[src/rtl/rv64_ctrl_sequencer.sv]
// rv64_ctrl_sequencer
//   Multi-cycle control sequencer for a small RV64 datapath. Accepts one
//   instruction per valid/ready handshake, decodes R-type ALU ops and BEQ/BNE,
//   and steps each instruction through DECODE, EXECUTE and WRITEBACK.
//
//   Build option: define RV64_CTRL_MEXT_EN to decode M-extension R-type ops
//   (funct7 = 0000001). Without it those encodings are reported as illegal.
//
// Ports
//   clock          rising-edge clock
//   reset          synchronous, active-high
//   instr          instruction word, captured on the handshake edge
//   instr_valid    instr is valid
//   instr_ready    high only in IDLE (and not while reset is held)
//   zero_flag      datapath ALU zero flag, sampled at the end of EXECUTE
//   reg_read_1     rs1 index (zero-extended)
//   reg_read_2     rs2 index (zero-extended)
//   reg_write      rd index (zero-extended)
//   reg_write_cmd  one-cycle register write strobe in WRITEBACK
//   alu_control    ALU operation code (zero-extended)
//   branch_valid   one-cycle pulse in WRITEBACK for branches
//   branch_taken   branch outcome, qualified by branch_valid
//   branch_offset  B-type immediate, qualified by branch_valid
//   instr_done     one-cycle completion pulse for every legal instruction
//   illegal_instr  one-cycle pulse in DECODE for undecodable instructions
//
// state     | meaning
// ----------+------------------------------------------------------------
// S_IDLE    | ready for a new instruction
// S_DECODE  | indices/alu_control driven; illegal encodings exit here
// S_EXECUTE | datapath operates; zero_flag captured at the closing edge
// S_WRITEBACK | write strobe / branch resolution / done pulse
module rv64_ctrl_sequencer #(
  parameter int REG_IDX_W  = 8,
  parameter int ALU_CTRL_W = 8
) (
  input  logic                  clock,
  input  logic                  reset,
  input  logic [31:0]           instr,
  input  logic                  instr_valid,
  output logic                  instr_ready,
  input  logic                  zero_flag,
  output logic [REG_IDX_W-1:0]  reg_read_1,
  output logic [REG_IDX_W-1:0]  reg_read_2,
  output logic [REG_IDX_W-1:0]  reg_write,
  output logic                  reg_write_cmd,
  output logic [ALU_CTRL_W-1:0] alu_control,
  output logic                  branch_valid,
  output logic                  branch_taken,
  output logic [12:0]           branch_offset,
  output logic                  instr_done,
  output logic                  illegal_instr
);

  typedef enum logic [1:0] {
    S_IDLE      = 2'd0,
    S_DECODE    = 2'd1,
    S_EXECUTE   = 2'd2,
    S_WRITEBACK = 2'd3
  } state_t;

  state_t state, state_nxt;

  logic [31:0] instr_q;
  logic [4:0]  alu_q;
  logic        illegal_q;
  logic        is_branch_q;
  logic        is_beq_q;
  logic        taken_q;

  logic [4:0]  dec_alu;
  logic        dec_illegal;
  logic        dec_branch;

  // Decode the incoming word so indices and alu_control are already valid
  // during the DECODE cycle that follows the handshake edge.
  always_comb begin
    dec_alu     = 5'd0;
    dec_illegal = 1'b1;
    dec_branch  = 1'b0;
    case (instr[6:0])
      7'b0110011: begin
        dec_illegal = 1'b0;
        case ({instr[31:25], instr[14:12]})
          {7'h00, 3'b000}: dec_alu = 5'h00;
          {7'h20, 3'b000}: dec_alu = 5'h01;
          {7'h00, 3'b001}: dec_alu = 5'h02;
          {7'h00, 3'b010}: dec_alu = 5'h03;
          {7'h00, 3'b011}: dec_alu = 5'h04;
          {7'h00, 3'b100}: dec_alu = 5'h05;
          {7'h00, 3'b101}: dec_alu = 5'h06;
          {7'h20, 3'b101}: dec_alu = 5'h07;
          {7'h00, 3'b110}: dec_alu = 5'h08;
          {7'h00, 3'b111}: dec_alu = 5'h09;
`ifdef RV64_CTRL_MEXT_EN
          // MUL..REMU occupy 0x0A..0x11 in funct3 order
          {7'h01, 3'b000}, {7'h01, 3'b001}, {7'h01, 3'b010}, {7'h01, 3'b011},
          {7'h01, 3'b100}, {7'h01, 3'b101}, {7'h01, 3'b110}, {7'h01, 3'b111}:
            dec_alu = 5'h0A + {2'b00, instr[14:12]};
`endif
          default: dec_illegal = 1'b1;
        endcase
      end
      7'b1100011: begin
        if (instr[14:13] == 2'b00) begin
          dec_illegal = 1'b0;
          dec_branch  = 1'b1;
          dec_alu     = 5'h01;
        end
      end
      default: dec_illegal = 1'b1;
    endcase
  end

  always_ff @(posedge clock) begin
    if (reset) state <= S_IDLE;
    else       state <= state_nxt;
  end

  always_comb begin
    state_nxt = state;
    case (state)
      S_IDLE:      if (instr_valid) state_nxt = S_DECODE;
      S_DECODE:    state_nxt = illegal_q ? S_IDLE : S_EXECUTE;
      S_EXECUTE:   state_nxt = S_WRITEBACK;
      S_WRITEBACK: state_nxt = S_IDLE;
      default:     state_nxt = S_IDLE;
    endcase
  end

  always_ff @(posedge clock) begin
    if (reset) begin
      instr_q     <= '0;
      alu_q       <= '0;
      illegal_q   <= 1'b0;
      is_branch_q <= 1'b0;
      is_beq_q    <= 1'b0;
      taken_q     <= 1'b0;
    end else begin
      if (state == S_IDLE && instr_valid) begin
        instr_q     <= instr;
        alu_q       <= dec_alu;
        illegal_q   <= dec_illegal;
        is_branch_q <= dec_branch;
        is_beq_q    <= ~instr[12];
      end
      if (state == S_EXECUTE)
        taken_q <= is_beq_q ? zero_flag : ~zero_flag;
    end
  end

  // Strobes are also masked by reset so an abort during the cycle that
  // would have been WRITEBACK produces no side effects.
  always_comb begin
    instr_ready   = 1'b0;
    reg_write_cmd = 1'b0;
    branch_valid  = 1'b0;
    instr_done    = 1'b0;
    illegal_instr = 1'b0;
    case (state)
      S_IDLE:      instr_ready = ~reset;
      S_DECODE:    illegal_instr = illegal_q & ~reset;
      S_WRITEBACK: begin
        instr_done    = ~reset;
        reg_write_cmd = ~is_branch_q & (instr_q[11:7] != 5'd0) & ~reset;
        branch_valid  = is_branch_q & ~reset;
      end
      default: ;
    endcase
  end

  assign reg_read_1    = REG_IDX_W'(instr_q[19:15]);
  assign reg_read_2    = REG_IDX_W'(instr_q[24:20]);
  assign reg_write     = REG_IDX_W'(instr_q[11:7]);
  assign alu_control   = ALU_CTRL_W'(alu_q);
  assign branch_taken  = taken_q;
  assign branch_offset = {instr_q[31], instr_q[7], instr_q[30:25], instr_q[11:8], 1'b0};

endmodule

[config.mk]
export PLATFORM = ihp-sg13g2
export DESIGN_NAME = rv64_ctrl_sequencer
export DESIGN_NICKNAME = d
export VERILOG_FILES = /design/src/rtl/rv64_ctrl_sequencer.sv
export SDC_FILE = /design/constraint.sdc
export NUM_CORES = 1
export LEC_CHECK = 0
export ABC_AREA = 1
export BUFFER_PORTS_ARGS = -buffer_cell sg13g2_buf_4
export CORE_MARGIN = 17
export CORE_UTILIZATION = 49
export DETAILED_ROUTE_END_ITERATION = 8
export PLACE_DENSITY_LB_ADDON = 0.08
export SYNTH_ARGS = -nofsm -noshare
export SYNTH_HDL_FRONTEND = slang
export SYNTH_SLANG_ARGS = --single-unit
export TNS_END_PERCENT = 5
[constraint.sdc]
create_clock -name clock -period 1.05 [get_ports clock]
set_input_delay 0.2625 -clock clock [delete_from_list [all_inputs] [get_ports clock]]
set_output_delay 0.2625 -clock clock [all_outputs]
set_load 0.1 [all_outputs]
==> results of run 1 <==
==> worst min path at each step <==
stage,start,endpoint,slack [ns],depth (start not counted)
finish,instr[17],instr_q[17],0.21,3
global route,instr[17],instr_q[17],0.19,3
CTS,instr[20],instr_q[20],0.20,3
detailed placement,alu_q[2],alu_q[2],0.31,2
global placement,alu_q[2],alu_q[2],0.30,2
floorplan,is_beq_q,is_beq_q,0.32,2
==> kinds of logic after synthesis <==
kind of cell              count (synthesis)
buffers and inverters                    62
other                                     2
and+or+nand+nor                          69
xor gates and xnor gates                  1
AOI/OAI and AO/OA                        59
DFF                                      32
==> cells in the mapped netlist (all sizes together) <==
| library cell | count | area, um2 |
|---|---|---|
| inv | 34 | 192.3 |
| dfrbpq | 32 | 1568 |
| a21oi | 31 | 292.1 |
| buf | 28 | 214.1 |
| o21ai | 27 | 244.9 |
| nand2 | 25 | 196.0 |
| nor2 | 19 | 156.0 |
| nand3 | 8 | 72.58 |
| nor3 | 7 | 78.02 |
| nor2b | 5 | 52.62 |
| nand2b | 2 | 23.59 |
| nand3b | 2 | 25.40 |
| a21o | 1 | 12.70 |
| and2 | 1 | 9.072 |
| tiehi | 1 | 7.258 |
| tielo | 1 | 7.258 |
| xor2 | 1 | 14.52 |
==> power groups by stage <==
stage / logic (mW) / clock network [mW] / registers [mW]
3_5_place_dp: 0.902 / 0 / 1.82
5_1_grt: 0.969 / 0.639 / 1.82
2_1_floorplan: 0.352 / 0 / 2.09
4_1_cts: 0.908 / 0.593 / 1.81
6_report: 0.923 / 0.577 / 1.81
3_3_place_gp: 0.894 / 0 / 1.82
==> through the flow <==
step / setup TNS [ns] / util, % / worst slack [ns] / hold slack, ns
after floorplan: -2.169 / - / -0.7055 / 0.3156
after global placement: 0 / 76.20 / 0.02346 / 0.2983
after detailed placement: -0.04825 / 76.20 / -0.01803 / 0.3055
after CTS: -0.1489 / 79.10 / -0.09869 / 0.1955
after global routing: -0.4319 / 80.24 / -0.1338 / 0.1864
final: -0.1586 / 80.24 / -0.06846 / 0.2064
==> layout make-up <==
| class | count | area, um2 |
|---|---|---|
| Clock buffer | 9 | 130.6 |
| Sequential cell | 32 | 1575 |
| Timing Repair Buffer | 95 | 1374 |
| Multi-Input combinational cell | 129 | 1214 |
| Fill cell | 250 | 1190 |
| Tie cell | 46 | 333.8 |
| Inverter | 34 | 206.8 |
==> critical path, cell delays in order, from the launching register on <==
cell and delay [ns]:
dfrbpq_2 0.20, inv_4 0.03, nor3_2 0.11, inv_2 0.05, nor3_2 0.11, buf_8 0.14
==> routing by layer <==
metal,up-vias,GRT usage [%]
Metal2,696,20.11
Metal5,-,0
Metal3,28,11.15
Metal1,924,-
Metal4,4,0
==> sequential cells by signal, indices dropped and copies added, names as in the netlist <==
name and flops:
alu_q 4, branch_taken 1, illegal_q 1, instr_q 22, is_beq_q 1, is_branch_q 1, state 2
==> what timing repair did <==
action | 4_1_cts | 5_1_grt
gates resized for setup | 7 | 12
pin swaps | 2 | 4
setup buffers | 0 | 4
hold buffers | 0 | 0
endpoints found under the setup margin | 5 | 5
cloned | 0 | 0
==> impl_metrics.json, run 1 <==
{
  "grt_max_degree": 9,
  "fmax_mhz": 894.1,
  "setup_viol": 3,
  "final_common_cell": "buf_4",
  "syn_area_um2": 3166,
  "crit_path_end_kind": "output port",
  "drtPass1Iterations": 5,
  "grt_usage_pct": 7.546,
  "synth_cell_types": 25,
  "vdd_ir_drop_max_uv": 7239,
  "dp_cells": 332,
  "cp.arrival_ns": 0.86,
  "drc": 0,
  "sequentialPowerShare_pct": 54.7,
  "cts_root_buf": "buf_4",
  "synth.avg_cell_area_um2": 14.07,
  "power_mw": 3.313,
  "hold_viol_final": 0,
  "rsz0062_at_grt": "yes",
  "via_count": 1652,
  "routed.top_layer": "Metal5",
  "die_width_um": 114.4,
  "fp-row-count": 20,
  "wire_per_inst_um": 20.41,
  "ys_ff_latch": 32,
  "max-cap-violations": 0,
  "worst-setup-path-type": "reg -> out",
  "wl_um": 7043,
  "stdcell_count": 345,
  "ios": 87,
  "p_leak_nw": 115.7,
  "gp_congestion": 0.5188,
  "initial_core_util_pct": 52.56,
  "crit_path_start": "state[0]",
  "fanout_violations": 0,
  "setup_ws_ns": -0.06846,
  "synth_comb_area_leader": "simple AND/OR/NAND/NOR gates",
  "ys_seq_area_share_pct": 49.51,
  "slew-limit-headroom_pct": 93.19,
  "synth_compound_area_share_pct": 17.36,
  "area_delta_synth_final_pct": 52.66,
  "metal3_length_um": 3008,
  "grt_first_pass_wirelength_um": 10580,
  "drv_slew": 0,
  "cp.required_ns": 0.79,
  "die_h_um": 114.4,
  "finalNetCount": 383,
  "overflow": 0,
  "grt_pass1_vias": 1675,
  "clock_sink_count": 32,
  "avgViaCountPerCell": 4.788,
  "antenna_found_initial": 0,
  "power_density_nw_per_um2": 685.4,
  "failed_checks": "setup timing",
  "finClkSkew_ns": 0.002847,
  "place_area_um2": 4590,
  "synth_simple_gate_area_share_pct": 19.37,
  "ff2ff_path_depth": 7,
  "switchingPower_uw": 947.6,
  "power.share.clock_pct": 17.4,
  "cp_max_fo": 2,
  "dr_wl_metal4_um": 133,
  "hpwl_um": 5814,
  "clk_pin_slew_ns": 0.04,
  "final_cell_mix": "buf_4, tiehi, a21oi_1",
  "crit_path_end": "reg_write_cmd",
  "diodes": 0,
  "netSwitchingFraction_pct": 28.61,
  "netlist_instances": 225,
  "yosys.area_share.xor_xnor_pct": 0.4585,
  "htree_levels": 3,
  "core_um2": 6024,
  "cts_tree": "built",
  "insertion_delay_ns": 0.22,
  "cts_buffers": 9,
  "synth.area.mux_share_pct": 0,
  "min_path_type": "in -> reg",
  "reg2reg_to": "alu_q[0]",
  "clock_tree.buffer_depth": 2,
  "first_iter_violations": 70,
  "p_int_mw": 2.365,
  "fin_crit_sh_pct": 106.5,
  "tightest_slew_ns": 0.1707,
  "final_area_um2": 4834,
  "r2r_start": "state[0]",
  "r2r_slack_ns": 0.07,
  "wl_metal2_um": 3884,
  "cp-start-kind": "flop",
  "pwr-share-comb_pct": 27.9,
  "fin_crit_ns": 1.118,
  "antenna_left": 0,
  "status": "finished with violations",
  "tap_cells": 0,
  "portBuffers": 72,
  "layout-drive-gt1-share_pct": 36.52,
  "die_area_um2": 13080,
  "ys_warn_count": 1
}
(Power assumes the default switching activity.)
==> run 2: changes to the inputs <==
--- a/config.mk
+++ b/config.mk
@@ -5,10 +5,9 @@
 export SDC_FILE = /design/constraint.sdc
 export NUM_CORES = 1
 export LEC_CHECK = 0
-export ABC_AREA = 1
 export BUFFER_PORTS_ARGS = -buffer_cell sg13g2_buf_4
 export CORE_MARGIN = 17
-export CORE_UTILIZATION = 49
+export CORE_UTILIZATION = 48
 export DETAILED_ROUTE_END_ITERATION = 8
 export PLACE_DENSITY_LB_ADDON = 0.08
 export SYNTH_ARGS = -nofsm -noshare
==> run 2 against run 1 <==
The run still ends with setup timing unresolved. Synthesized cell count shrank 13%. Critical path type unchanged. Final cell count shrank 7.0%. Sequential share of layout area grew 2.0 points. Highest routed layer unchanged. Critical endpoint unchanged.
==> impl_metrics.json, run 2 <==
{
  "final_common_cell": "buf_4",
  "cts_root_buf": "buf_4",
  "yosys.area.top_type": "dfrbpq_1",
  "tap_cells": 0,
  "avgViaCountPerCell": 4.832,
  "synth_cell_types": 29,
  "crit_top_cell": "nor4_2",
  "ff2ff_path_depth": 4,
  "ys_seq_area_share_pct": 52.82,
  "drv_slew": 0,
  "antenna_found_initial": 0,
  "synth_top_area_share_pct": 52.82,
  "status": "finished with violations",
  "cp-start-kind": "flop",
  "top_register": "instr_q",
  "initial_core_util_pct": 50.18,
  "htree_levels": 3,
  "worst-setup-path-type": "reg -> out",
  "max_stage_delay_ns": 0.19,
  "crit_path_end": "reg_write_cmd",
  "cts_tree": "built",
  "grt_pass1_vias": 1591,
  "core_um2": 5915,
  "layout-drive-gt1-share_pct": 33.64,
  "synth.most_common_cell": "nand2_1",
  "die_width_um": 112.6,
  "crit_chain": "nor4_2, nor2b_2, nor4_2, buf_8",
  "fanout_violations": 0,
  "crit_buf_inv": 1,
  "grt_max_degree": 9,
  "first_iter_violations": 68,
  "r2r_slack_ns": 0.06,
  "r2r_start": "state[0]",
  "p_leak_nw": 117.3,
  "rsz0062_at_grt": "yes",
  "cts_buffers": 9,
  "ys_warn_count": 1,
  "die_area_um2": 12690,
  "synth.avg_cell_area_um2": 15.14,
  "cp.arrival_ns": 0.84,
  "die_h_um": 112.6,
  "power_mw": 3.179,
  "clk_pin_slew_ns": 0.04,
  "synth_common_cells": "nand2_1, dfrbpq_1, a21oi_1",
  "ys_ff_latch": 32,
  "drc": 0,
  "ys.flop_type": "dfrbpq_1",
  "via_count": 1551,
  "power_density_nw_per_um2": 695.5,
  "fp-row-count": 20,
  "finClkSkew_ns": 0.005889,
  "failed_checks": "setup timing",
  "multiInputGateArea_um2": 1185,
  "fin_crit_ns": 1.107,
  "vdd_ir_drop_max_uv": 6492,
  "drtPass1Iterations": 4,
  "clock_tree.buffer_depth": 2,
  "ff_latch_area_um2": 1580,
  "diodes": 0,
  "wire_per_inst_um": 21.47,
  "nFillCells": 265,
  "syn_area_um2": 2968,
  "cts_hold_buf": 0,
  "largest_reg_flops": 22,
  "min_path_type": "in -> reg",
  "cp.required_ns": 0.79,
  "largestRegisters": "instr_q: 22 flops, alu_q: 4 flops, state: 2 flops",
  "final_cell_mix": "buf_4, nand2_1, tiehi",
  "antenna_left": 0,
  "setup_tns_ns": -0.07910,
  "clock_sink_count": 32,
  "insertion_delay_ns": 0.22,
  "gp_congestion": 0.5069,
  "ios": 87,
  "overflow": 0,
  "hold_viol_final": 0,
  "portBuffers": 72,
  "cp_max_fo": 2,
  "area_delta_synth_final_pct": 53.97,
  "worst-path-stages": 4,
  "grt_first_pass_wirelength_um": 10720,
  "synth.top_cells.by_area": "dfrbpq_1, nand2_1, a21oi_1",
  "setup_viol": 3,
  "crit_family": "simple AND/OR/NAND/NOR gates",
  "finalNetCount": 352,
  "fin_crit_sh_pct": 105.5,
  "crit_path_end_kind": "output port",
  "fmax_mhz": 903.0,
  "setup_ws_ns": -0.05738,
  "hpwl_um": 5680,
  "crit_slowest_cell": "dfrbpq_2",
  "crit_path_start": "instr_q[7]",
  "grt_usage_pct": 7.919,
  "reg2reg_to": "illegal_q",
  "max-cap-violations": 0,
  "tightest_slew_ns": 0.1878,
  "wl_um": 6891,
  "slew-limit-headroom_pct": 92.51,
  "netlist_instances": 196
}
==> run 2: changes by cell type in the layout (fill, tap and decap cells not counted), moves of 4 or more <==
cell,before,now
nand2_1,20,49
o21ai_1,27,2
inv_1,24,3
buf_1,15,23
inv_2,9,1
buf_8,12,5
nand3_1,8,2
a22oi_1,0,5
buf_2,1,5
nand2_2,5,1
nor2_2,7,3
nor3_2,5,1
nor4_2,0,4
==> run 2: cell type report <==
cell class / instances / share of cell area (%)
inverter: 4 / 0.5161
clock buffer: 16 / 3.970
sequential: 32 / 34.58
timing repair buffer: 94 / 27.71
multi-input combinational: 129 / 25.92
tie: 46 / 7.304
==> run 2: kinds of logic (layout without fill, tap and decap cells) <==
group / Yosys count / in the layout / share of synthesized area, %
and+or+nand+nor: 90 / 90 / 25.00
xor gates and xnor gates: 3 / 3 / 1.467
AOI/OAI and AO/OA: 36 / 36 / 11.67
DFF: 32 / 32 / 52.82
other: 2 / 46 / 0.4890
buffers and inverters: 33 / 114 / 8.558
==> run 2: how the worst min path moves through the flow <==
| stage | from | end | slack, ns | cells past startpoint |
|---|---|---|---|---|
| 6_report | instr[16] | instr_q[16] | 0.20 | 3 |
| 5_1_grt | instr[15] | instr_q[15] | 0.19 | 3 |
| 4_1_cts | instr[15] | instr_q[15] | 0.19 | 3 |
| 3_5_place_dp | instr_q[27] | instr_q[27] | 0.29 | 2 |
| 3_3_place_gp | instr_q[27] | instr_q[27] | 0.29 | 2 |
| 2_1_floorplan | is_beq_q | is_beq_q | 0.29 | 2 |
==> run 2: per-layer routing <==
metal	wire length, um	GRT usage (%)	vias up	part of all wire [%]
Metal1	-	-	859	-
Metal2	3980	21.31	662	58
Metal3	2806	11.56	28	41
Metal4	97	0	2	1.4
Metal5	6	0	-	0.087
==> run 2: per-stage QoR <==
stage | std cells | hold WS, ns | util [%] | area [um2] | worst slack, ns
2_1_floorplan | 240 | 0.2924 | - | 3340 | -0.4324
3_3_place_gp | 301 | 0.2893 | 72.48 | 4287 | -0.04708
3_5_place_dp | 301 | 0.2941 | 72.48 | 4287 | -0.05342
4_1_cts | 321 | 0.1950 | 76.87 | 4547 | -0.06760
5_1_grt | 321 | 0.1878 | 77.27 | 4570 | -0.1099
6_report | 321 | 0.2049 | 77.27 | 4570 | -0.05738
==> run 2: worst min-delay path, delay by kind of cell <==
family	cells	cell delay (ns)
compound gates	1	0.04
buf+inv	1	0.06
simple gates	1	0.03
==> run 2: report_power, final <==
part	switching [mW]	internal, mW
clock	0.295	0.388
combinational	0.514	0.218
sequential	0.0278	1.74
==> run 2: timing repair <==
item,CTS,global route
setup endpoints to repair,5,12
setup buffers,4,0
pin swaps,3,2
resized for setup,9,6
cloned,0,0
hold endpoints to repair,0,0
